[src/rtl/mcs4_bus_tracer_if.sv]
// Bundle of the observed MCS-4 bus lines plus the trace drain port of
// mcs4_bus_tracer. The slave modport is the tracer; the master modport is the
// system/host side that owns the bus and consumes records.
//
// Trace handshake: trace_valid is high whenever the FIFO holds a record and
// trace_data is then the head record; it stays stable while trace_valid=1 and
// trace_ready=0. A record is consumed on every sysclk rising edge where
// trace_valid && trace_ready are both high; the consumer may hold trace_ready
// high permanently.
//
// Optional feature macro: MCS4_TRACE_TSTAMP_EN (prepends a timestamp).
interface mcs4_bus_tracer_if #(
  parameter int NUM_CMRAM = 4,
  parameter int DEPTH     = 16,
  parameter int OVF_WIDTH = 8,
  parameter int TS_WIDTH  = 16
);
`ifdef MCS4_TRACE_TSTAMP_EN
  localparam int TS_EN = 1;
`else
  localparam int TS_EN = 0;
`endif
  localparam int RW = 25 + NUM_CMRAM + TS_EN * TS_WIDTH;
  localparam int CW = $clog2(DEPTH) + 1;

  // observed MCS-4 bus lines
  logic                  clk2;
  logic                  sync;
  logic [3:0]            data;
  logic                  cmrom;
  logic [NUM_CMRAM-1:0]  cmram;
  // trace drain port and status
  logic                  trace_valid;
  logic                  trace_ready;
  logic [RW-1:0]         trace_data;
  logic [CW-1:0]         trace_count;
  logic                  locked;
  logic                  sync_err;
  logic [OVF_WIDTH-1:0]  ovf_cnt;
  // debug view of the phase tracker state (A1=0 .. X3=7)
  logic [2:0]            phase;

  modport master (
    output clk2, sync, data, cmrom, cmram, trace_ready,
    input  trace_valid, trace_data, trace_count, locked, sync_err, ovf_cnt, phase
  );

  modport slave (
    input  clk2, sync, data, cmrom, cmram, trace_ready,
    output trace_valid, trace_data, trace_count, locked, sync_err, ovf_cnt, phase
  );
endinterface

[src/rtl/mcs4_bus_tracer.sv]
// Passive MCS-4 bus tracer: follows the 8-phase instruction cycle on clk2
// falling edges, assembles {addr, opcode, X2 data, CM flags} per cycle and
// queues the records in a circular FIFO drained via valid/ready.
// Optional feature macro: MCS4_TRACE_TSTAMP_EN (instruction-cycle timestamp
// prepended as record MSBs).
module mcs4_bus_tracer #(
  parameter int NUM_CMRAM = 4,
  parameter int DEPTH     = 16,
  parameter int OVF_WIDTH = 8,
  parameter int TS_WIDTH  = 16
) (
  input  logic sysclk,
  input  logic poc_n,
  mcs4_bus_tracer_if.slave bus
);
`ifdef MCS4_TRACE_TSTAMP_EN
  localparam int TS_EN = 1;
`else
  localparam int TS_EN = 0;
`endif
  localparam int RW = 25 + NUM_CMRAM + TS_EN * TS_WIDTH;
  localparam int AW = $clog2(DEPTH);
  localparam int CW = AW + 1;
  localparam logic [CW-1:0] FULL_CNT = CW'(DEPTH);

  // phase tracker and capture registers
  logic                 clk2_q;
  logic [2:0]           phase_q, phase_d;
  logic                 locked_q, locked_d;
  logic                 sync_err_q, sync_err_d;
  logic [6:0]           cap_q, cap_d;       // one bit per phase A1..X2 seen since lock
  logic [11:0]          addr_q, addr_d;
  logic [7:0]           op_q, op_d;
  logic [3:0]           xd_q, xd_d;
  logic                 rom_q, rom_d;
  logic [NUM_CMRAM-1:0] ram_q, ram_d;

  logic                 strobe;
  logic                 x3_ok;
  logic                 push;
  logic [RW-1:0]        rec;

  // FIFO
  logic [RW-1:0]        mem [DEPTH];
  logic [AW:0]          wr_ptr_q, rd_ptr_q;
  logic [OVF_WIDTH-1:0] ovf_q;
  logic [CW-1:0]        count;
  logic                 pop;
  logic                 push_ok;

  assign strobe = clk2_q & ~bus.clk2;

  // tracker state register; reset discards any partial record
  always_ff @(posedge sysclk or negedge poc_n) begin
    if (!poc_n) begin
      clk2_q     <= 1'b0;
      phase_q    <= 3'd0;
      locked_q   <= 1'b0;
      sync_err_q <= 1'b0;
      cap_q      <= '0;
      addr_q     <= '0;
      op_q       <= '0;
      xd_q       <= '0;
      rom_q      <= 1'b0;
      ram_q      <= '0;
    end else begin
      clk2_q     <= bus.clk2;
      phase_q    <= phase_d;
      locked_q   <= locked_d;
      sync_err_q <= sync_err_d;
      cap_q      <= cap_d;
      addr_q     <= addr_d;
      op_q       <= op_d;
      xd_q       <= xd_d;
      rom_q      <= rom_d;
      ram_q      <= ram_d;
    end
  end

  // next phase, lock/sync-error decisions and field capture on each strobe
  always_comb begin
    phase_d    = phase_q;
    locked_d   = locked_q;
    sync_err_d = sync_err_q;
    cap_d      = cap_q;
    addr_d     = addr_q;
    op_d       = op_q;
    xd_d       = xd_q;
    rom_d      = rom_q;
    ram_d      = ram_q;
    if (strobe) begin
      if (bus.sync && !locked_q) begin
        // first sync marks X3; next strobe is A1
        phase_d  = 3'd7;
        locked_d = 1'b1;
        cap_d    = '0;
      end else if (bus.sync && phase_q != 3'd6) begin
        // early sync: realign to X3 and drop the partial record
        sync_err_d = 1'b1;
        phase_d    = 3'd7;
        cap_d      = '0;
      end else if (locked_q && phase_q == 3'd6 && !bus.sync) begin
        // sync missing at X3: lose lock
        sync_err_d = 1'b1;
        locked_d   = 1'b0;
        cap_d      = '0;
        phase_d    = phase_q + 3'd1;
      end else begin
        phase_d = phase_q + 3'd1;
        if (locked_q) begin
          case (phase_d)
            3'd0: begin addr_d[3:0]  = bus.data; cap_d[0] = 1'b1; end
            3'd1: begin addr_d[7:4]  = bus.data; cap_d[1] = 1'b1; end
            3'd2: begin addr_d[11:8] = bus.data; cap_d[2] = 1'b1; end
            3'd3: begin op_d[7:4]    = bus.data; cap_d[3] = 1'b1; end
            3'd4: begin op_d[3:0]    = bus.data; cap_d[4] = 1'b1; end
            3'd5: cap_d[5] = 1'b1;
            3'd6: begin
              xd_d     = bus.data;
              rom_d    = bus.cmrom;
              ram_d    = bus.cmram;
              cap_d[6] = 1'b1;
            end
            default: cap_d = '0;  // valid X3: record handed off, start afresh
          endcase
        end
      end
    end
  end

`ifdef MCS4_TRACE_TSTAMP_EN
  logic [TS_WIDTH-1:0] ts_q;

  // instruction-cycle counter; held at zero while unlocked
  always_ff @(posedge sysclk or negedge poc_n) begin
    if (!poc_n)        ts_q <= '0;
    else if (!locked_q) ts_q <= '0;
    else if (x3_ok)    ts_q <= ts_q + 1'b1;
  end
`endif

  // record assembly and push request on a valid, fully captured X3
  always_comb begin
    x3_ok = strobe && locked_q && (phase_q == 3'd6) && bus.sync;
    push  = x3_ok && (&cap_q);
`ifdef MCS4_TRACE_TSTAMP_EN
    rec   = {ts_q, addr_q, op_q, xd_q, rom_q, ram_q};
`else
    rec   = {addr_q, op_q, xd_q, rom_q, ram_q};
`endif
  end

  assign count   = wr_ptr_q - rd_ptr_q;
  assign pop     = (count != '0) && bus.trace_ready;
  assign push_ok = push && ((count != FULL_CNT) || pop);

  // record storage; contents need no reset since count gates visibility
  always_ff @(posedge sysclk) begin
    if (push_ok) mem[wr_ptr_q[AW-1:0]] <= rec;
  end

  // FIFO pointers and saturating drop counter
  always_ff @(posedge sysclk or negedge poc_n) begin
    if (!poc_n) begin
      wr_ptr_q <= '0;
      rd_ptr_q <= '0;
      ovf_q    <= '0;
    end else begin
      if (push_ok) wr_ptr_q <= wr_ptr_q + 1'b1;
      if (pop)     rd_ptr_q <= rd_ptr_q + 1'b1;
      if (push && !push_ok && ovf_q != '1) ovf_q <= ovf_q + 1'b1;
    end
  end

  assign bus.trace_valid = (count != '0);
  assign bus.trace_data  = (count != '0) ? mem[rd_ptr_q[AW-1:0]] : '0;
  assign bus.trace_count = count;
  assign bus.locked      = locked_q;
  assign bus.sync_err    = sync_err_q;
  assign bus.ovf_cnt     = ovf_q;
  assign bus.phase       = phase_q;
endmodule

[src/flat_wrapper.sv]
// flat-port wrapper written by rule: the top's interface ports become plain ports
module mcs4_bus_tracer_flat 
#(
  parameter int NUM_CMRAM = 4,
  parameter int DEPTH     = 16,
  parameter int OVF_WIDTH = 8,
  parameter int TS_WIDTH  = 16
)
  (sysclk, poc_n, bus_clk2, bus_sync, bus_data, bus_cmrom, bus_cmram, bus_trace_ready, bus_trace_valid, bus_trace_data, bus_trace_count, bus_locked, bus_sync_err, bus_ovf_cnt, bus_phase);
  mcs4_bus_tracer_if #(.NUM_CMRAM(NUM_CMRAM), .DEPTH(DEPTH), .OVF_WIDTH(OVF_WIDTH), .TS_WIDTH(TS_WIDTH)) bus_i ();
  input  logic sysclk;
  input  logic poc_n;
  input wire logic [$bits(bus_i.clk2)-1:0] bus_clk2;
  input wire logic [$bits(bus_i.sync)-1:0] bus_sync;
  input wire logic [$bits(bus_i.data)-1:0] bus_data;
  input wire logic [$bits(bus_i.cmrom)-1:0] bus_cmrom;
  input wire logic [$bits(bus_i.cmram)-1:0] bus_cmram;
  input wire logic [$bits(bus_i.trace_ready)-1:0] bus_trace_ready;
  output wire logic [$bits(bus_i.trace_valid)-1:0] bus_trace_valid;
  output wire logic [$bits(bus_i.trace_data)-1:0] bus_trace_data;
  output wire logic [$bits(bus_i.trace_count)-1:0] bus_trace_count;
  output wire logic [$bits(bus_i.locked)-1:0] bus_locked;
  output wire logic [$bits(bus_i.sync_err)-1:0] bus_sync_err;
  output wire logic [$bits(bus_i.ovf_cnt)-1:0] bus_ovf_cnt;
  output wire logic [$bits(bus_i.phase)-1:0] bus_phase;
  assign bus_i.clk2 = bus_clk2;
  assign bus_i.sync = bus_sync;
  assign bus_i.data = bus_data;
  assign bus_i.cmrom = bus_cmrom;
  assign bus_i.cmram = bus_cmram;
  assign bus_i.trace_ready = bus_trace_ready;
  assign bus_trace_valid = bus_i.trace_valid;
  assign bus_trace_data = bus_i.trace_data;
  assign bus_trace_count = bus_i.trace_count;
  assign bus_locked = bus_i.locked;
  assign bus_sync_err = bus_i.sync_err;
  assign bus_ovf_cnt = bus_i.ovf_cnt;
  assign bus_phase = bus_i.phase;
  mcs4_bus_tracer #(.NUM_CMRAM(NUM_CMRAM), .DEPTH(DEPTH), .OVF_WIDTH(OVF_WIDTH), .TS_WIDTH(TS_WIDTH)) u_core (.sysclk(sysclk), .poc_n(poc_n), .bus(bus_i));
endmodule
[config.mk]
export PLATFORM = ihp-sg13g2
export DESIGN_NAME = mcs4_bus_tracer_flat
export DESIGN_NICKNAME = d
export VERILOG_FILES = /design/src/rtl/mcs4_bus_tracer_if.sv /design/src/rtl/mcs4_bus_tracer.sv /design/src/flat_wrapper.sv
export SDC_FILE = /design/constraint.sdc
export NUM_CORES = 1
export LEC_CHECK = 0
export BUFFER_PORTS_ARGS = -buffer_cell sg13g2_buf_2
export CAP_MARGIN = 20
export CELL_PAD_IN_SITES_DETAIL_PLACEMENT = 1
export CELL_PAD_IN_SITES_GLOBAL_PLACEMENT = 1
export CORE_MARGIN = 20
export CORE_UTILIZATION = 58
export DETAILED_ROUTE_END_ITERATION = 6
export GPL_TIMING_DRIVEN = 0
export HOLD_SLACK_MARGIN = 0.08
export PLACE_DENSITY = 0.86
export SYNTH_ARGS = -nofsm -noshare
export SYNTH_HDL_FRONTEND = slang
export SYNTH_SLANG_ARGS = --single-unit
[constraint.sdc]
create_clock -name sysclk -period 2.3 [get_ports sysclk]
set_input_delay 0.115 -clock sysclk [delete_from_list [all_inputs] [get_ports sysclk]]
set_output_delay 0.115 -clock sysclk [all_outputs]
set_load 0.02 [all_outputs]
[ihp-sg13g2_excerpts/config.mk]
# From ihp-sg13g2/config.mk (excerpt)
# The design's config.mk overrides what is set with ?=.
export DONT_USE_CELLS += \
sg13g2_lgcp_1 \
sg13g2_sighold \
sg13g2_slgcp_1 \
sg13g2_dfrbp_2
export CORE_MARGIN ?= 17.5
export PLACE_DENSITY ?= 0.65
export MIN_ROUTING_LAYER    ?= Metal2
export MAX_ROUTING_LAYER    ?= Metal5
[ihp-sg13g2_excerpts/tech.lef]
# From ihp-sg13g2/lef/sg13g2_tech.lef (excerpt)
LAYER Metal2
  TYPE ROUTING ;
  DIRECTION VERTICAL ;
  PITCH 0.48 ;
  WIDTH 0.20 ;
END Metal2
LAYER Metal3
  TYPE ROUTING ;
  DIRECTION HORIZONTAL ;
  PITCH 0.42 ;
  WIDTH 0.20 ;
END Metal3
LAYER Metal4
  TYPE ROUTING ;
  DIRECTION VERTICAL ;
  PITCH 0.48 ;
  WIDTH 0.20 ;
END Metal4
LAYER Metal5
  TYPE ROUTING ;
  DIRECTION HORIZONTAL ;
  PITCH 0.42 ;
  WIDTH 0.20 ;
END Metal5
# From ihp-sg13g2/lef/sg13g2_stdcell.lef (excerpt)
SITE CoreSite
  CLASS CORE ;
  SIZE 0.48 BY 3.78 ;
END CoreSite
[ihp-sg13g2_excerpts/setRC.tcl]
# From ihp-sg13g2/setRC.tcl (excerpt)
# Resistance in kohm and capacitance in pF, per um of wire. Final timing uses extracted values instead.
set_layer_rc -layer Metal2 -resistance 2.53519E-03 -capacitance 1.69121E-04
set_layer_rc -layer Metal3 -resistance 1.54329E-03 -capacitance 1.82832E-04
set_layer_rc -layer Metal4 -resistance 6.31424E-04 -capacitance 1.66454E-04
set_layer_rc -layer Metal5 -resistance 6.84051E-04 -capacitance 8.57431E-05
set_wire_rc -signal -resistance 2.07259E-03 -capacitance 1.73072E-04
set_wire_rc -clock -resistance 2.48603E-03 -capacitance 1.44812E-04
[ihp-sg13g2_excerpts/cells.lib]
/* Parts of the Liberty data used for synthesis and timing (excerpt, values as in the source).
   Cells: for some kinds of gate, the type with the most total area after synthesis (run 1). It also
   covers part of the worst setup path after layout (run 1). Some of that path's arcs have their
   delay table, with only the index points near the path's slews and loads. Of an arc's conditions,
   only those that set its delay on the path are kept. Everything else is left out. */
/* ihp-sg13g2/lib/sg13g2_stdcell_typ_1p20V_25C.lib */
library (sg13g2_stdcell_typ_1p20V_25C) {
  delay_model : table_lookup;
  capacitive_load_unit (1,pf);
  leakage_power_unit : "1pW";
  time_unit : "1ns";
  voltage_unit : "1V";
  input_threshold_pct_fall : 50;
  input_threshold_pct_rise : 50;
  nom_temperature : 25;
  nom_voltage : 1.2;
  output_threshold_pct_fall : 50;
  output_threshold_pct_rise : 50;
  slew_lower_threshold_pct_fall : 20;
  slew_lower_threshold_pct_rise : 20;
  slew_upper_threshold_pct_fall : 80;
  slew_upper_threshold_pct_rise : 80;
  operating_conditions (sg13g2_stdcell_typ_1p20V_25C) {
    process : 1;
    temperature : 25;
    voltage : 1.2;
  }
  lu_table_template (TIMING_DELAY_7x7ds1) {
    variable_1 : input_net_transition;
    variable_2 : total_output_net_capacitance;
  }
  cell (sg13g2_a21oi_2) {
    area : 14.5152;
    pin (Y) {
      direction : "output";
      function : "!((A1*A2)+B1)";
      timing () {
        related_pin : "A2";
        timing_sense : negative_unate;
        timing_type : combinational;
        cell_rise (TIMING_DELAY_7x7ds1) {
          index_1 ("0.0186, 0.0966");
          index_2 ("0.001, 0.0468");
          values ( \
            "0.0509954, 0.185723", \
            "0.0785486, 0.218856" \
          );
        }
      }
    }
    pin (A1) {
      direction : "input";
      capacitance : 0.00581304;
    }
    pin (A2) {
      direction : "input";
      capacitance : 0.00608028;
    }
    pin (B1) {
      direction : "input";
      capacitance : 0.00564011;
    }
  }
  cell (sg13g2_buf_1) {
    area : 7.2576;
    pin (X) {
      direction : "output";
      function : "A";
      timing () {
        related_pin : "A";
        timing_sense : positive_unate;
        timing_type : combinational;
        cell_fall (TIMING_DELAY_7x7ds1) {
          index_1 ("0.0186, 0.0966");
          index_2 ("0.001, 0.0234");
          values ( \
            "0.0526983, 0.107891", \
            "0.0854813, 0.142136" \
          );
        }
      }
    }
    pin (A) {
      direction : "input";
      capacitance : 0.00226339;
    }
  }
  cell (sg13g2_buf_8) {
    area : 23.5872;
    cell_leakage_power : 692.69;
    pin (X) {
      direction : "output";
      function : "A";
    }
    pin (A) {
      direction : "input";
      capacitance : 0.00856578;
    }
  }
  cell (sg13g2_dfrbpq_1) {
    area : 48.9888;
    cell_leakage_power : 510.516;
    pin (Q) {
      direction : "output";
      function : "IQ";
      timing () {
        related_pin : "CLK";
        timing_sense : non_unate;
        timing_type : rising_edge;
        cell_rise (TIMING_DELAY_7x7ds1) {
          index_1 ("0.0186, 0.0966");
          index_2 ("0.001, 0.0234");
          values ( \
            "0.156312, 0.221556", \
            "0.193883, 0.259702" \
          );
        }
      }
    }
    pin (CLK) {
      direction : "input";
      capacitance : 0.00276968;
    }
    pin (D) {
      direction : "input";
      capacitance : 0.00141962;
    }
    pin (RESET_B) {
      direction : "input";
      capacitance : 0.00508666;
    }
    ff (IQ,IQN) {
      clear : "RESET_B'";
      clocked_on : "CLK";
      next_state : "D";
    }
  }
  cell (sg13g2_mux2_1) {
    area : 18.144;
    cell_leakage_power : 246.339;
    pin (X) {
      direction : "output";
      function : "(!S*A0)+(S*A1)";
      timing () {
        related_pin : "S";
        timing_sense : negative_unate;
        timing_type : combinational;
        when : "(A0 * !A1)";
        cell_fall (TIMING_DELAY_7x7ds1) {
          index_1 ("0.0186, 0.0966, 0.174");
          index_2 ("0.001, 0.0234, 0.039");
          values ( \
            "0.138607, 0.204684, 0.240811", \
            "0.171992, 0.237997, 0.274246", \
            "0.193266, 0.259153, 0.295551" \
          );
        }
      }
    }
    pin (A0) {
      direction : "input";
      capacitance : 0.00278055;
    }
    pin (A1) {
      direction : "input";
      capacitance : 0.00288461;
    }
    pin (S) {
      direction : "input";
      capacitance : 0.00505031;
    }
  }
  cell (sg13g2_nand4_1) {
    area : 10.8864;
    pin (Y) {
      direction : "output";
      function : "!(A*B*C*D)";
      timing () {
        related_pin : "C";
        timing_sense : negative_unate;
        timing_type : combinational;
        cell_fall (TIMING_DELAY_7x7ds1) {
          index_1 ("0.0966, 0.174");
          index_2 ("0.001, 0.0234, 0.039");
          values ( \
            "0.10484, 0.287102, 0.410026", \
            "0.122763, 0.31317, 0.436788" \
          );
        }
      }
    }
    pin (A) {
      direction : "input";
      capacitance : 0.00287103;
    }
    pin (B) {
      direction : "input";
      capacitance : 0.00301034;
    }
    pin (C) {
      direction : "input";
      capacitance : 0.00302907;
    }
    pin (D) {
      direction : "input";
      capacitance : 0.00299934;
    }
  }
  cell (sg13g2_nor2b_1) {
    area : 9.072;
    cell_leakage_power : 130.258;
    pin (Y) {
      direction : "output";
      function : "!(A+!B_N)";
    }
    pin (A) {
      direction : "input";
      capacitance : 0.00292348;
    }
    pin (B_N) {
      direction : "input";
      capacitance : 0.00226593;
    }
  }
}
Word level (Yosys, flattened, before mapping)
Memories as Yosys holds them, arrays and structs flattened.
Index checks and enable logic that the tools add are counted.
{"block": "classes", "add_sub_neg": 5, "n_eq_ne": 18, "n_mux": 21, "bitwise_logic": 5, "reduce_logical": 44}
{"cell": "$reduce_or 6->1", "count": 7}
{"cell": "$reduce_and 6->1", "count": 6}
{"cell": "$mux 29", "count": 1}
{"cell": "$mux 7", "count": 4}
{"cell": "$ne 4x1->1 const B", "count": 7}
{"cell": "$reduce_and 3->1", "count": 9}
{"cell": "$pmux 1 s2", "count": 7}
{"cell": "$eq 3x3->1 const B", "count": 4}
{"cell": "$logic_and 1x1->1", "count": 12}
{"cell": "$add 5x1->5 const B", "count": 2}
{"cell": "$add 8x1->8 const B", "count": 1}
{"cell": "$ne 8x8->1 const B", "count": 1}
{"cell": "$mux 1", "count": 7}
{"cell": "$reduce_and 7->1", "count": 1}
{"cell": "$eq 3x2->1 const B", "count": 2}
{"cell": "$mux 3", "count": 2}
{"cell": "$ne 5x5->1 const B", "count": 1}
{"cell": "$reduce_bool 5->1", "count": 1}
{"cell": "$sub 5x5->5", "count": 1}
{"cell": "$not 1->1", "count": 4}
{"cell": "$reduce_bool 2->1", "count": 2}
{"cell": "$reduce_bool 4->1", "count": 1}
{"cell": "$add 3x1->3 const B", "count": 1}
{"cell": "$eq 3x1->1 const B", "count": 1}
{"cell": "6 further kinds", "count": 8}
{"block": "word_totals", "ff_bits": 60, "ram_bits": 464, "input_bits": 14, "output_inout_bits": 48, "n_memories": 1}
{"memory": "u_core.mem", "words": 16, "width": 29, "read_ports": 1, "rd_ports_with_merged_regs": 0, "write_ports": 1, "line_no": "mcs4_bus_tracer.sv:44", "rtl": "logic [RW-1:0] mem [DEPTH];"}

Longest topological paths before layout
Gate-level depths: netlist (run 1).
{"block": "depth", "ltp_word": 10, "ltp_mapped": 13}

Worst setup path after synthesis (run 1)
Ideal clock, no wire load.
{"block": "synth_path", "path_kind": "flip-flop to flip-flop", "start": "register u_core.wr_ptr_q[0]", "end": "memory u_core.mem[4][18] (netlist bit)", "setup_time_ns": 0.122, "t_arrival_ns": 1.437, "setup_slack_ns": 0.741, "stages_incl_launch_ff": 13, "synth_period_minus_slack_ns": 1.559, "cell_sequence": "dfrbpq_1 buf_8 nand2b_1 buf_4 nor3_2 or4_1 nand4_1 buf_4 buf_16 a21oi_2 buf_8 buf_16 mux2_1"}
{"block": "synth_between", "elab_chain_len": 7, "word_cells_on_any_way": 8, "cone_classes": "1 x add/sub; 1 x eq/ne; 2 x mux; 4 x reduce/logical"}
{"item": "from (decl)", "line_no": "mcs4_bus_tracer.sv:45", "rtl": "logic [AW:0] wr_ptr_q, rd_ptr_q;"}
{"item": "from (signal assigned)", "line_no": "mcs4_bus_tracer.sv:169", "rtl": "if (push_ok) wr_ptr_q <= wr_ptr_q + 1'b1;"}
{"item": "$sub 5x5->5", "line_no": "mcs4_bus_tracer.sv:153", "rtl": "assign count = wr_ptr_q - rd_ptr_q;"}
{"item": "$reduce_bool 5->1", "line_no": "mcs4_bus_tracer.sv:154", "rtl": "assign pop = (count != '0) && bus.trace_ready;"}
{"item": "$logic_and 1x1->1", "line_no": "mcs4_bus_tracer.sv:154"}
{"item": "$logic_or 1x1->1", "line_no": "mcs4_bus_tracer.sv:155", "rtl": "assign push_ok = push && ((count != FULL_CNT) || pop);"}
{"item": "$logic_and 1x1->1", "line_no": "mcs4_bus_tracer.sv:155"}
{"item": "$mux 1", "line_no": "mcs4_bus_tracer.sv:159", "rtl": "if (push_ok) mem[wr_ptr_q[AW-1:0]] <= rec;"}
{"item": "$mux 1 (not written as such)", "line_no": "mcs4_bus_tracer.sv:159"}
{"item": "to (decl)", "line_no": "mcs4_bus_tracer.sv:44"}
Parallel ways exist; a longest one is shown, timed or not.

Worst setup path in the final report (run 1)
{"block": "layout_path", "start": "register u_core.wr_ptr_q[2]", "end": "memory u_core.mem[2][28] (netlist bit)"}
The elaborated chain is that of the path after synthesis.

Cells and area after synthesis (run 1), for the excerpt's cell types
{"cell_type": "dfrbpq_1", "count": 524, "area_um2": 25670.1}
{"cell_type": "mux2_1", "count": 494, "area_um2": 8963.1}
{"cell_type": "buf_8", "count": 36, "area_um2": 849.1}
{"cell_type": "buf_1", "count": 112, "area_um2": 812.9}
{"cell_type": "nor2b_1", "count": 36, "area_um2": 326.6}
{"cell_type": "a21oi_2", "count": 15, "area_um2": 217.7}
{"cell_type": "nand4_1", "count": 17, "area_um2": 185.1}
{"cell_type": "types not in the excerpt (27)", "count": 363, "area_um2": 8032.1}
{"cell_type": "total", "count": 1597, "area_um2": 45056.8}

Slew, load and delay along the final worst setup path (run 1)
With extracted wires. A load is pins plus wire; the timer also models wire resistance, so a delay can differ from the table's value at that load.
{"block": "layout_path_start", "path_kind": "flip-flop to flip-flop", "launch_clock_arrival_ns": 0.3270}
{"cell_type": "dfrbpq_1", "pins": "CLK->Q", "edge_in_out": "rise->rise", "input_wire_delay_ns": 0.0000, "input_transition_ns": 0.0268, "load_cap_pF": 0.0044, "cell_delay_ns": 0.1702, "out_arrival_ns": 0.4971}
{"cell_type": "buf_2", "pins": "A->X", "edge_in_out": "rise->rise", "input_wire_delay_ns": 0.0000, "input_transition_ns": 0.0293, "load_cap_pF": 0.0180, "cell_delay_ns": 0.0873, "out_arrival_ns": 0.5845}
{"cell_type": "buf_8", "pins": "A->X", "edge_in_out": "rise->rise", "input_wire_delay_ns": 0.0001, "input_transition_ns": 0.0469, "load_cap_pF": 0.0214, "cell_delay_ns": 0.0776, "out_arrival_ns": 0.6621}
{"cell_type": "buf_4", "pins": "A->X", "edge_in_out": "rise->rise", "input_wire_delay_ns": 0.0001, "input_transition_ns": 0.0250, "load_cap_pF": 0.0483, "cell_delay_ns": 0.1123, "out_arrival_ns": 0.7746}
{"cell_type": "nor2b_2", "pins": "A->Y", "edge_in_out": "rise->fall", "input_wire_delay_ns": 0.0002, "input_transition_ns": 0.0627, "load_cap_pF": 0.0265, "cell_delay_ns": 0.0705, "out_arrival_ns": 0.8453}
{"cell_type": "a21o_1", "pins": "B1->X", "edge_in_out": "fall->fall", "input_wire_delay_ns": 0.0003, "input_transition_ns": 0.0576, "load_cap_pF": 0.0042, "cell_delay_ns": 0.1156, "out_arrival_ns": 0.9611}
{"cell_type": "buf_4", "pins": "A->X", "edge_in_out": "fall->fall", "input_wire_delay_ns": 0.0000, "input_transition_ns": 0.0307, "load_cap_pF": 0.0244, "cell_delay_ns": 0.0843, "out_arrival_ns": 1.0455}
{"cell_type": "o21ai_1", "pins": "A2->Y", "edge_in_out": "fall->rise", "input_wire_delay_ns": 0.0002, "input_transition_ns": 0.0326, "load_cap_pF": 0.0078, "cell_delay_ns": 0.1121, "out_arrival_ns": 1.1578}
{"cell_type": "nand4_1", "pins": "C->Y", "edge_in_out": "rise->fall", "input_wire_delay_ns": 0.0000, "input_transition_ns": 0.1118, "load_cap_pF": 0.0132, "cell_delay_ns": 0.2082, "out_arrival_ns": 1.3660}
{"cell_type": "buf_8", "pins": "A->X", "edge_in_out": "fall->fall", "input_wire_delay_ns": 0.0003, "input_transition_ns": 0.1800, "load_cap_pF": 0.0477, "cell_delay_ns": 0.1434, "out_arrival_ns": 1.5097}
{"cell_type": "buf_1", "pins": "A->X", "edge_in_out": "fall->fall", "input_wire_delay_ns": 0.0008, "input_transition_ns": 0.0379, "load_cap_pF": 0.0153, "cell_delay_ns": 0.0962, "out_arrival_ns": 1.6067}
{"cell_type": "a21oi_2", "pins": "A2->Y", "edge_in_out": "fall->rise", "input_wire_delay_ns": 0.0002, "input_transition_ns": 0.0559, "load_cap_pF": 0.0160, "cell_delay_ns": 0.1089, "out_arrival_ns": 1.7158}
{"cell_type": "buf_8", "pins": "A->X", "edge_in_out": "rise->rise", "input_wire_delay_ns": 0.0002, "input_transition_ns": 0.1001, "load_cap_pF": 0.0384, "cell_delay_ns": 0.1092, "out_arrival_ns": 1.8252}
{"cell_type": "buf_4", "pins": "A->X", "edge_in_out": "rise->rise", "input_wire_delay_ns": 0.0008, "input_transition_ns": 0.0348, "load_cap_pF": 0.0846, "cell_delay_ns": 0.1463, "out_arrival_ns": 1.9724}
{"cell_type": "buf_8", "pins": "A->X", "edge_in_out": "rise->rise", "input_wire_delay_ns": 0.0004, "input_transition_ns": 0.0992, "load_cap_pF": 0.0301, "cell_delay_ns": 0.1058, "out_arrival_ns": 2.0785}
{"cell_type": "buf_4", "pins": "A->X", "edge_in_out": "rise->rise", "input_wire_delay_ns": 0.0004, "input_transition_ns": 0.0311, "load_cap_pF": 0.0866, "cell_delay_ns": 0.1444, "out_arrival_ns": 2.2234}
{"cell_type": "mux2_1", "pins": "S->X", "edge_in_out": "rise->fall", "input_wire_delay_ns": 0.0017, "input_transition_ns": 0.1018, "load_cap_pF": 0.0122, "cell_delay_ns": 0.2062, "out_arrival_ns": 2.4313}
{"block": "layout_capture", "t_arrival_ns": 2.4315, "required_ns": 2.4937, "setup_slack_ns": 0.0622}

==> out/qor.yml, run 1 <==
power:
  power_density_nw_per_um2: 515
  leakagePower_nw: 1570
  irDropWorstVdd_v: 0.00767
  fin_total_pwr_mw: 28.4
routing:
  wl_per_cell_um: 42.6
  routed_wl_um: 101000
  drc_errors: 0
  vias_per_cell: 6.58
  drt_iter0_drc: 886
  final_antenna_net_count: 0
  first_pass_iters: 4
  vias: 15700
outcome:
  status: "finished, violations left"
  violations: "max-fanout violations"
global_route:
  busiest_layer: "Metal2"
  grt_max_degree: 17
  grtUsagemetal3_pct: 18.8
  grt_pass1_vias: 16900
  grt_util_metal2_pct: 33.8
  grt_first_pass_wirelength_um: 147000
  gr-usage-all-layers_pct: 12.9
  metal4_usage_pct: 0.641
  antenna_found_initial: 0
  grt_overflow_total: 0
place:
  hpwlAfterDp_um: 71400
  io_buffers: 56
  dp.cells: 2250
  place.gp.congestion: 0.493
yosys:
  ys_warn_count: 1
  synthDistinctLibCells: 34
  synth-seq-cells: 524
  syn_inst: 1597
  seq_area_frac_synth_pct: 57.0
  synth_area_per_cell_um2: 28.2
  syn-cell-area_um2: 45100
hold_path:
  min_to: "u_core.op_q[7]"
  hold_path.class: "input port to flip-flop"
  worstHoldStart: "bus_data[3]"
  whs_path_depth: 2
floorplanning:
  die_height_um: 319
  tap_cells: 0
  io_pins: 62
  start_util_pct: 58.7
  die_w_um: 319
  num_rows: 73
  core_um2: 76800
  die-area_um2: 102000
finish:
  diodes: 0
  area_growth_pct: 22.3
  fin_nets: 2380
  layout-drive-gt1-share_pct: 13.4
  final-instance-count-excl-fill: 2379
timing:
  finalClockSkew_ns: 0.00987
  fin_crit_ns: 2.24
  finalHoldViolCount: 0
  tns_ns: 0
  setup_viol: 0
  drv_fanout: 1
  finalMaxSlewViolations: 0
  fmax_mhz: 447
  worst-slew-pin-transition_ns: 0.574
  finalCritPeriodShare_pct: 97.3
  slew_headroom_pct: 77.1
clock_network:
  ctsHtreeMaxLevel: 4
  cts-root-buf: "buf_16"
  clkLatencyLatePin_ns: 0.33
  cts_buffers: 83
  clock_sinks: 524
  cts.reportedPaths.clkPinSlew_ns: 0.03
  clk_path_buf_depth: 3
  cts_tree: "done"
setup_path:
  r2r_setup_slack_ns: 0.06
  worstPathArrival_ns: 2.43
  critPathKind: "flip-flop to flip-flop"
  critPathRequiredTime_ns: 2.49
  critPathLaunchType: "flip-flop"
  r2r_cells: 16
  worstPathMaxFanout: 8
  rr_endpoint: "u_core.mem[2][28]"
  critPathCaptureType: "flip-flop"
  r2r-start: "u_core.wr_ptr_q[2]"
run:
  cap_violations: 0
worst max-delay path, cell delays in order (launching register included):
cell	delay [ns]
dfrbpq_1	0.17
buf_2	0.09
buf_8	0.08
buf_4	0.11
nor2b_2	0.07
a21o_1	0.12
buf_4	0.08
o21ai_1	0.11
nand4_1	0.21
buf_8	0.14
buf_1	0.10
a21oi_2	0.11
buf_8	0.11
buf_4	0.15
buf_8	0.11
buf_4	0.14
mux2_1	0.21
how the worst max path moves through the flow:
stage                        from                 end  slack, ns  cells past startpoint
4_1_cts        u_core.wr_ptr_q[1]   u_core.mem[0][23]     -0.003                     13
3_3_place_gp   u_core.rd_ptr_q[0]  bus_trace_data[13]       0.27                      7
5_1_grt        u_core.rd_ptr_q[0]  bus_trace_data[10]      -0.02                      8
3_5_place_dp   u_core.wr_ptr_q[2]   u_core.mem[4][24]      -0.87                     16
2_1_floorplan  u_core.wr_ptr_q[0]   u_core.mem[4][18]       0.74                     12
6_report       u_core.wr_ptr_q[2]   u_core.mem[2][28]       0.06                     16
report_power, final:
| part | internal (mW) | switching [mW] |
|---|---|---|
| sequential | 12.8 | 0.0864 |
| combinational | 3.46 | 2.96 |
| clock | 6.12 | 2.96 |
| total | 22.4 | 6.01 |
flip-flops by register name, summed over array words and instances (netlist names), 4 cells and up:
name                flops
u_core.mem            464
u_core.addr_q          12
u_core.bus.ovf_cnt      8
u_core.op_q             8
u_core.cap_q            7
u_core.rd_ptr_q         5
u_core.wr_ptr_q         5
u_core.ram_q            4
u_core.xd_q             4
final cells by class:
class | instances | area, um2
fillers | 3800 | 21700
inverters | 13 | 70.8
repair buffers | 221 | 2230
multi-input cells | 874 | 16900
clock buffers | 97 | 4400
flip-flops and latches | 524 | 25700
tie cells | 464 | 3370
clock inverters | 1 | 10.9
plain buffers | 185 | 2420
kinds of logic after synthesis:
group                     after synthesis  share of synthesized area [%]
muxes                                 639                           32.2
DFF                                   524                           57.0
buffers and inverters                 198                           5.48
and+or+nand+nor                       156                           3.25
AOI/OAI and AO/OA                      55                           1.35
xor gates and xnor gates               24                          0.773
other                                   1                         0.0161
Yosys cell counts:
library cell,count,area share [%]
xnor2_1,13,0.42
buf_4,14,0.45
dfrbpq_1,524,57
nor2b_2,3,0.085
nor3_1,14,0.28
mux4_1,145,12
nand3_1,22,0.44
nor3_2,2,0.072
nor4_1,3,0.072
mux2_1,494,20
buf_8,36,1.9
nand4_1,17,0.41
nand2b_1,6,0.12
inv_1,13,0.16
o21ai_1,15,0.30
a21oi_2,15,0.48
nor4_2,1,0.048
and2_1,5,0.10
buf_2,14,0.28
or2_1,3,0.060
xor2_1,11,0.35
and3_1,1,0.028
tiehi,1,0.016
buf_16,9,0.91
a21oi_1,14,0.28
a21o_1,5,0.14
or3_1,2,0.056
nand2_1,21,0.34
a22oi_1,6,0.14
buf_1,112,1.8
or4_1,1,0.032
nor2_1,15,0.24
nor2b_1,36,0.72
and4_1,4,0.13
stage by stage:
step	setup WS, ns	area, um2	hold WS [ns]	utilization, %
after floorplan	0.741	48400	0.147	-
after global placement	0.273	48900	0.219	63.7
after detailed placement	-0.867	49900	0.227	65.0
after CTS	-0.00287	54800	0.122	71.3
after global routing	-0.0250	55100	0.131	71.7
final	0.0622	55100	0.162	71.7
routing by layer:
layer   wire length (um)  vias up
Metal1                 -     7529
Metal2             56600     7736
Metal3             41000      386
Metal4              3650        5
Metal5                56        -
cells in the final DEF (no fill, tap or decap), drive strengths merged:
cell type	instances
and4	4
or3	2
nand2	21
nand4	17
a21oi	29
or4	1
nor3	16
buf	495
mux4	145
tiehi	464
mux2	494
or2	3
inv	14
nor4	4
a22oi	6
a21o	5
and2	5
nand3	22
nor2b	39
nor2	15
o21ai	15
and3	1
dfrbpq	524
nand2b	6
dlygate4sd3	8
xnor2	13
xor2	11
timing repair:
action                                  CTS  global route
hold endpoints to repair                 10             0
hold buffers                              8             0
pin swaps                                 8             9
gates resized for setup                  81            45
endpoints found under the setup margin  335           232
setup buffers                             8            15
No activity file was read; power rests on OpenSTA's default activity.
==> run 2, diff against run 1 <==
--- a/config.mk
+++ b/config.mk
@@ -9,8 +9,10 @@
 export CAP_MARGIN = 20
 export CELL_PAD_IN_SITES_DETAIL_PLACEMENT = 1
 export CELL_PAD_IN_SITES_GLOBAL_PLACEMENT = 1
+export CORE_ASPECT_RATIO = 0.6
 export CORE_MARGIN = 20
 export CORE_UTILIZATION = 58
+export CTS_CLUSTER_DIAMETER = 100
 export DETAILED_ROUTE_END_ITERATION = 6
 export GPL_TIMING_DRIVEN = 0
 export HOLD_SLACK_MARGIN = 0.08
==> run 2 against run 1 <==
Net effect: the flow finishes with violations (max-fanout violations, negative setup slack); hold slack improved by 0.031 ns; total power is 0.94% higher; sequential power about the same; fmax is 5.2% lower; cell count did not move; non-clock buffer count unchanged; clock skew grew 0.0041 ns; first-iteration DRC count fell by 11%; register-to-register slack got worse by 0.12 ns; clock-buffer cell count unchanged; highest routed layer unchanged.
==> out/qor.yml, run 2 (synthesis results as in run 1) <==
global_route:
  grt_max_degree: 17  # unchanged
  grt_overflow_total: 0  # unchanged
  antenna_found_initial: 0  # unchanged
  gr-usage-all-layers_pct: 13.2  # +0.34 points
  grt_pass1_vias: 17000  # +0.64%
  grt_first_pass_wirelength_um: 150000  # +2.4%
timing:
  finalWorstSetupSlack_ns: -0.0594  # -0.122 ns
  tns_ns: -1.43  # -1.43 ns
  worst-slew-pin-transition_ns: 0.582  # +0.00803 ns
  finalClockSkew_ns: 0.0140  # +0.00408 ns
  drv_fanout: 1  # unchanged
  finalCritPeriodShare_pct: 103  # +5.3 points
  finalMaxSlewViolations: 0  # unchanged
  holdWs_ns: 0.193  # +0.0308 ns
  setup_viol: 68  # +68
  finalHoldViolCount: 0  # unchanged
  fmax_mhz: 424  # -5.2%
  slew_headroom_pct: 76.8  # -0.32 points
  fin_crit_ns: 2.36  # +0.122 ns
finish:
  fill_cells: 3746  # -1.4%
  area_growth_pct: 22.4
  fin_nets: 2380  # unchanged
  layout-drive-gt1-share_pct: 13.8  # +0.42 points
  final_common_cell: "dfrbpq_1"
  largest_reg_flops: 464  # unchanged
  regArea_um2: 25700  # unchanged
  diodes: 0  # unchanged
  multiInputGateArea_um2: 16900  # about the same
  final_cell_mix: "dfrbpq_1 (524), mux2_1 (494), tiehi (464), buf_1 (196), mux4_1 (145)"
  final_util_pct: 72.5  # +0.75 points
floorplanning:
  die-area_um2: 102000  # +0.72%
  start_util_pct: 59.2  # +0.55 points
  die_height_um: 256  # -20%
  core_um2: 76100  # -0.94%
  io_pins: 62  # unchanged
  die_w_um: 400  # +25%
  num_rows: 56  # -23%
  tap_cells: 0  # unchanged
hold_path:
  hold_path.class: "input port to flip-flop"
setup_path:
  critPathKind: "flip-flop to flip-flop"
  worstPathMaxFanout: 8  # unchanged
  critPathRequiredTime_ns: 2.51  # +0.02 ns
  worstPathArrival_ns: 2.57  # +0.14 ns
  critPathCaptureType: "flip-flop"
  critPathLaunchType: "flip-flop"
clock_network:
  cts_buffers: 83  # unchanged
  ctsHtreeMaxLevel: 4  # unchanged
  clkLatencyLatePin_ns: 0.33  # about the same
  cts.reportedPaths.clkPinSlew_ns: 0.03  # about the same
  clk_path_buf_depth: 3  # unchanged
  cts_tree: "done"
  clock_sinks: 524  # unchanged
  cts-root-buf: "buf_16"
power:
  irDropWorstVdd_v: 0.0127  # +66%
  fin_total_pwr_mw: 28.6  # +0.94%
  leakagePower_nw: 1520  # -3.2%
  power_density_nw_per_um2: 519  # +0.83%
routing:
  wl_per_cell_um: 45.5  # +6.9%
  routed_wl_um: 108000  # +6.9%
  drt_iter0_drc: 792  # -11%
  vias: 15700  # +0.18%
  routedLengthmetal2_um: 54400  # -3.9%
  wl_metal3_um: 50000  # +22%
  vias_per_cell: 6.59  # +0.18%
  first_pass_iters: 5  # +1
  drc_errors: 0  # unchanged
  final_antenna_net_count: 0  # unchanged
  metal4_length_um: 3470  # -4.9%
outcome:
  violations: "max-fanout violations, negative setup slack"
  status: "finished, violations left"
place:
  place.gp.congestion: 0.472  # -4.3%
  io_buffers: 56  # unchanged
  hpwlAfterDp_um: 74800  # +4.7%
run:
  cap_violations: 0  # unchanged
## run 2: cell types whose count changed in the layout (fill, tap and decap cells not counted), moves of 2 or more
cell / change
buf_1: -7
buf_2: +11
buf_4: -10
buf_8: +6
nor2b_1: -2
nor2b_2: +2
## run 2: power breakdown
group	internal, mW	switching [mW]
Combinational	3.46	3.17
Sequential	12.8	0.0809
Clock	6.12	3.02
Total	22.4	6.27
## run 2: path summary, 6_finish.rpt
check,slack [ns],cells after the start,end,startpoint
min in group asynchronous,0.32,2,u_core.op_q[7],poc_n
max in group asynchronous,1.30,5,u_core.op_q[4],poc_n
setup / recovery,-0.06,16,u_core.mem[7][16],u_core.wr_ptr_q[2]
hold / removal,0.19,2,u_core.op_q[2],bus_data[2]
hold reg to reg,0.30,1,u_core.bus.ovf_cnt[4],u_core.bus.ovf_cnt[4]
setup reg to reg,-0.06,16,u_core.mem[7][16],u_core.wr_ptr_q[2]
## run 2: area by class of cell
type / instances / area share (%)
Sequential cell: 524 / 46.5
Multi-Input combinational cell: 874 / 30.7
Clock buffer: 97 / 7.98
Tie cell: 464 / 6.10
Buffer: 185 / 4.36
Timing Repair Buffer: 221 / 4.16
Inverter: 13 / 0.128
Clock inverter: 1 / 0.0197
## run 2: metal layers
metal / global-route usage (%) / part of all wire, %
Metal2: 30.6 / 50
Metal4: 0.445 / 3.2
Metal3: 22.7 / 46
Metal5: 0.0729 / 0.37
## run 2: repair_timing
action | 4_1_cts | 5_1_grt
hold buffers | 8 | 0
setup buffers | 6 | 16
resized for setup | 89 | 48
pin swaps | 6 | 9
setup endpoints to repair | 394 | 250
hold endpoints to repair | 11 | 0
## run 2: through the flow
step / cells / cell area [um2] / setup WS [ns]
floorplan: 2060 / 48400 / 0.741
detailed placement: 2251 / 49900 / -0.828
CTS: 2363 / 54800 / 0.000665
finish: 2379 / 55200 / -0.0594
global placement: 2116 / 48900 / 0.149
global route: 2379 / 55200 / -0.156
## run 2: critical path, cell delays in order (launching register included)
cell and delay (ns):
dfrbpq_1 0.18, buf_2 0.10, buf_8 0.08, buf_4 0.10, nor2b_2 0.14, a21o_1 0.13
buf_4 0.11, or4_1 0.11, nand4_1 0.17, buf_4 0.16, buf_16 0.09, buf_4 0.11
a21oi_2 0.13, buf_1 0.13, buf_8 0.09, buf_2 0.20, mux2_1 0.21
==> run 3, diff against run 2 <==
--- a/config.mk
+++ b/config.mk
@@ -17,6 +17,7 @@
 export GPL_TIMING_DRIVEN = 0
 export HOLD_SLACK_MARGIN = 0.08
 export PLACE_DENSITY = 0.86
+export SKIP_LAST_GASP = 1
 export SYNTH_ARGS = -nofsm -noshare
 export SYNTH_HDL_FRONTEND = slang
 export SYNTH_SLANG_ARGS = --single-unit
==> constraint.sdc (replaced) <==
create_clock -name sysclk -period 2.88 [get_ports sysclk]
set_input_delay 0.144 -clock sysclk [delete_from_list [all_inputs] [get_ports sysclk]]
set_output_delay 0.144 -clock sysclk [all_outputs]
set_load 0.02 [all_outputs]
==> run 3 against run 2 <==
Net effect: the flow finishes with violations (max-fanout violations); fmax decreased by 13%; register-to-register slack gained 0.23 ns; clock-buffer cell count unchanged; critical path depth fell by 1; sequential share of layout area is 0.56 points higher; hold slack lost 0.041 ns; clock power decreased by 21%; combinational power is 22% lower; die area unchanged; global-route usage shrank 0.12 points; flip-flop and latch count did not move.
==> out/qor.yml, run 3 (synthesis results as in run 1) <==
outcome:
  status: "finished, violations left"
  violations: "max-fanout violations"
timing:
  fin_crit_ns: 2.71  # +0.349 ns
  finalClockSkew_ns: 0.0115  # -0.00244 ns
  drv_fanout: 1  # unchanged
  finalCritPeriodShare_pct: 94.0  # -8.6 points
  fmax_mhz: 369  # -13%
  finalHoldViolCount: 0  # unchanged
  rsz0062_at_grt: "no"
  slew_headroom_pct: 73.9  # -2.9 points
  worst-slew-pin-transition_ns: 0.655  # +0.0730 ns
  finalMaxSlewViolations: 0  # unchanged
  finalWorstSetupSlack_ns: 0.172  # +0.231 ns
  setup_viol: 0  # -100%
  tns_ns: 0  # +1.43 ns
  holdWs_ns: 0.152  # -0.0409 ns
place:
  place_ws_ns: -0.248  # +0.580 ns
  hpwlAfterDp_um: 74800  # unchanged
  place.gp.congestion: 0.472  # unchanged
  io_buffers: 56  # unchanged
  dpl_cell_area_um2: 49900  # unchanged
  dp.cells: 2251  # unchanged
finish:
  final_common_cell: "dfrbpq_1"
  final_cell_area_um2: 54500  # -1.2%
  fin_nets: 2357  # -0.97%
  multiInputGateArea_um2: 16900  # -0.12%
  final-instance-count-excl-fill: 2356  # -0.97%
  layout-drive-gt1-share_pct: 11.3  # -2.5 points
  final_cell_mix: "dfrbpq_1 (524), mux2_1 (494), tiehi (464), buf_1 (230), mux4_1 (145)"
  area_growth_pct: 21.0
  fill_cells: 3795  # +1.3%
  regArea_um2: 25700  # unchanged
  largest_reg_flops: 464  # unchanged
  final_util_pct: 71.6  # -0.86 points
  diodes: 0  # unchanged
clock_network:
  clk_path_buf_depth: 3  # unchanged
  cts-root-buf: "buf_16"
  cts_tree: "done"
  ctsHtreeMaxLevel: 4  # unchanged
  clkLatencyLatePin_ns: 0.33  # about the same
  post-cts-setup-buffers: 0  # -6
  cts_buffers: 83  # unchanged
  clock_sinks: 524  # unchanged
  cts.reportedPaths.clkPinSlew_ns: 0.03  # about the same
routing:
  final_antenna_net_count: 0  # unchanged
  vias_per_cell: 6.48  # -1.8%
  routed_wl_um: 103000  # -4.5%
  drc_errors: 0  # unchanged
  first_pass_iters: 5  # unchanged
  vias: 15300  # -2.7%
  drt_iter0_drc: 636  # -20%
  wl_per_cell_um: 43.9  # -3.6%
floorplanning:
  io_pins: 62  # unchanged
  core_um2: 76100  # unchanged
  num_rows: 56  # unchanged
  tap_cells: 0  # unchanged
  die_height_um: 256  # unchanged
  die-area_um2: 102000  # unchanged
  die_w_um: 400  # unchanged
  start_util_pct: 59.2  # unchanged
setup_path:
  worstPathArrival_ns: 2.91  # +0.34 ns
  critPathKind: "flip-flop to flip-flop"
  critPathLaunchType: "flip-flop"
  critPathRequiredTime_ns: 3.08  # +0.57 ns
  r2r_setup_slack_ns: 0.17  # +0.23 ns
  worstPathMaxFanout: 8  # unchanged
  critPathCaptureType: "flip-flop"
global_route:
  grt_pass1_vias: 16900  # -0.49%
  grt_first_pass_wirelength_um: 149000  # -0.85%
  busiest_layer: "Metal2"
  grtUsagemetal3_pct: 22.5  # -0.14 points
  metal4_usage_pct: 0.353  # -0.091 points
  grt_util_metal2_pct: 30.2  # -0.34 points
  grt_max_degree: 17  # unchanged
  antenna_found_initial: 0  # unchanged
  grt_overflow_total: 0  # unchanged
  gr-usage-all-layers_pct: 13.1  # -0.12 points
power:
  power_density_nw_per_um2: 417  # -20%
  fin_total_pwr_mw: 22.7  # -21%
  leakagePower_nw: 1540  # +1.5%
  irDropWorstVdd_v: 0.0168  # +32%
run:
  cap_violations: 0  # unchanged
hold_path:
  hold_path.class: "input port to flip-flop"
[run 3: worst max-delay path, stage by stage, from the launching register on]
cell      delay, ns
dfrbpq_1       0.18
buf_2          0.09
buf_8          0.08
buf_1          0.19
nor2b_2        0.12
a21o_1         0.13
buf_4          0.09
o21ai_1        0.13
nand4_1        0.15
buf_4          0.16
a21oi_2        0.12
buf_8          0.11
buf_1          0.33
buf_8          0.18
buf_1          0.28
mux2_1         0.24
[run 3: final timing paths]
path                                       end  cells past startpoint                from
min reg2reg                 u_core.wr_ptr_q[4]                      1  u_core.wr_ptr_q[4]
max in group asynchronous       u_core.op_q[4]                      5               poc_n
min in group asynchronous       u_core.op_q[7]                      2               poc_n
max reg2reg                 u_core.mem[12][27]                     15  u_core.wr_ptr_q[2]
max                         u_core.mem[12][27]                     15  u_core.wr_ptr_q[2]
min                        u_core.bus.phase[1]                      3            bus_sync
[run 3: layout make-up]
cell class,count,share of cell area (%)
buffer,185,4.40
clock buffer,97,8.07
clock inverter,1,0.0200
inverter,13,0.130
multi-input combinational,874,31.1
sequential,524,47.1
tie,464,6.18
timing repair buffer,198,3.06
[run 3: where the power goes]
part           internal, mW  switching [mW]
Combinational          2.73            2.46
Sequential             10.2          0.0625
Clock                  4.89            2.37
[run 3: what timing repair did]
item | in CTS | in global routing
setup endpoints to repair | 65 | 73
hold buffers | 7 | 0
resized for setup | 9 | 16
hold endpoints to repair | 9 | 0
[run 3: metal layers]
| layer | vias to the layer above | wire, um |
|---|---|---|
| Metal1 | 7466 | - |
| Metal2 | 7504 | 51600 |
| Metal3 | 277 | 49100 |
| Metal4 | 11 | 2380 |
| Metal5 | - | 211 |
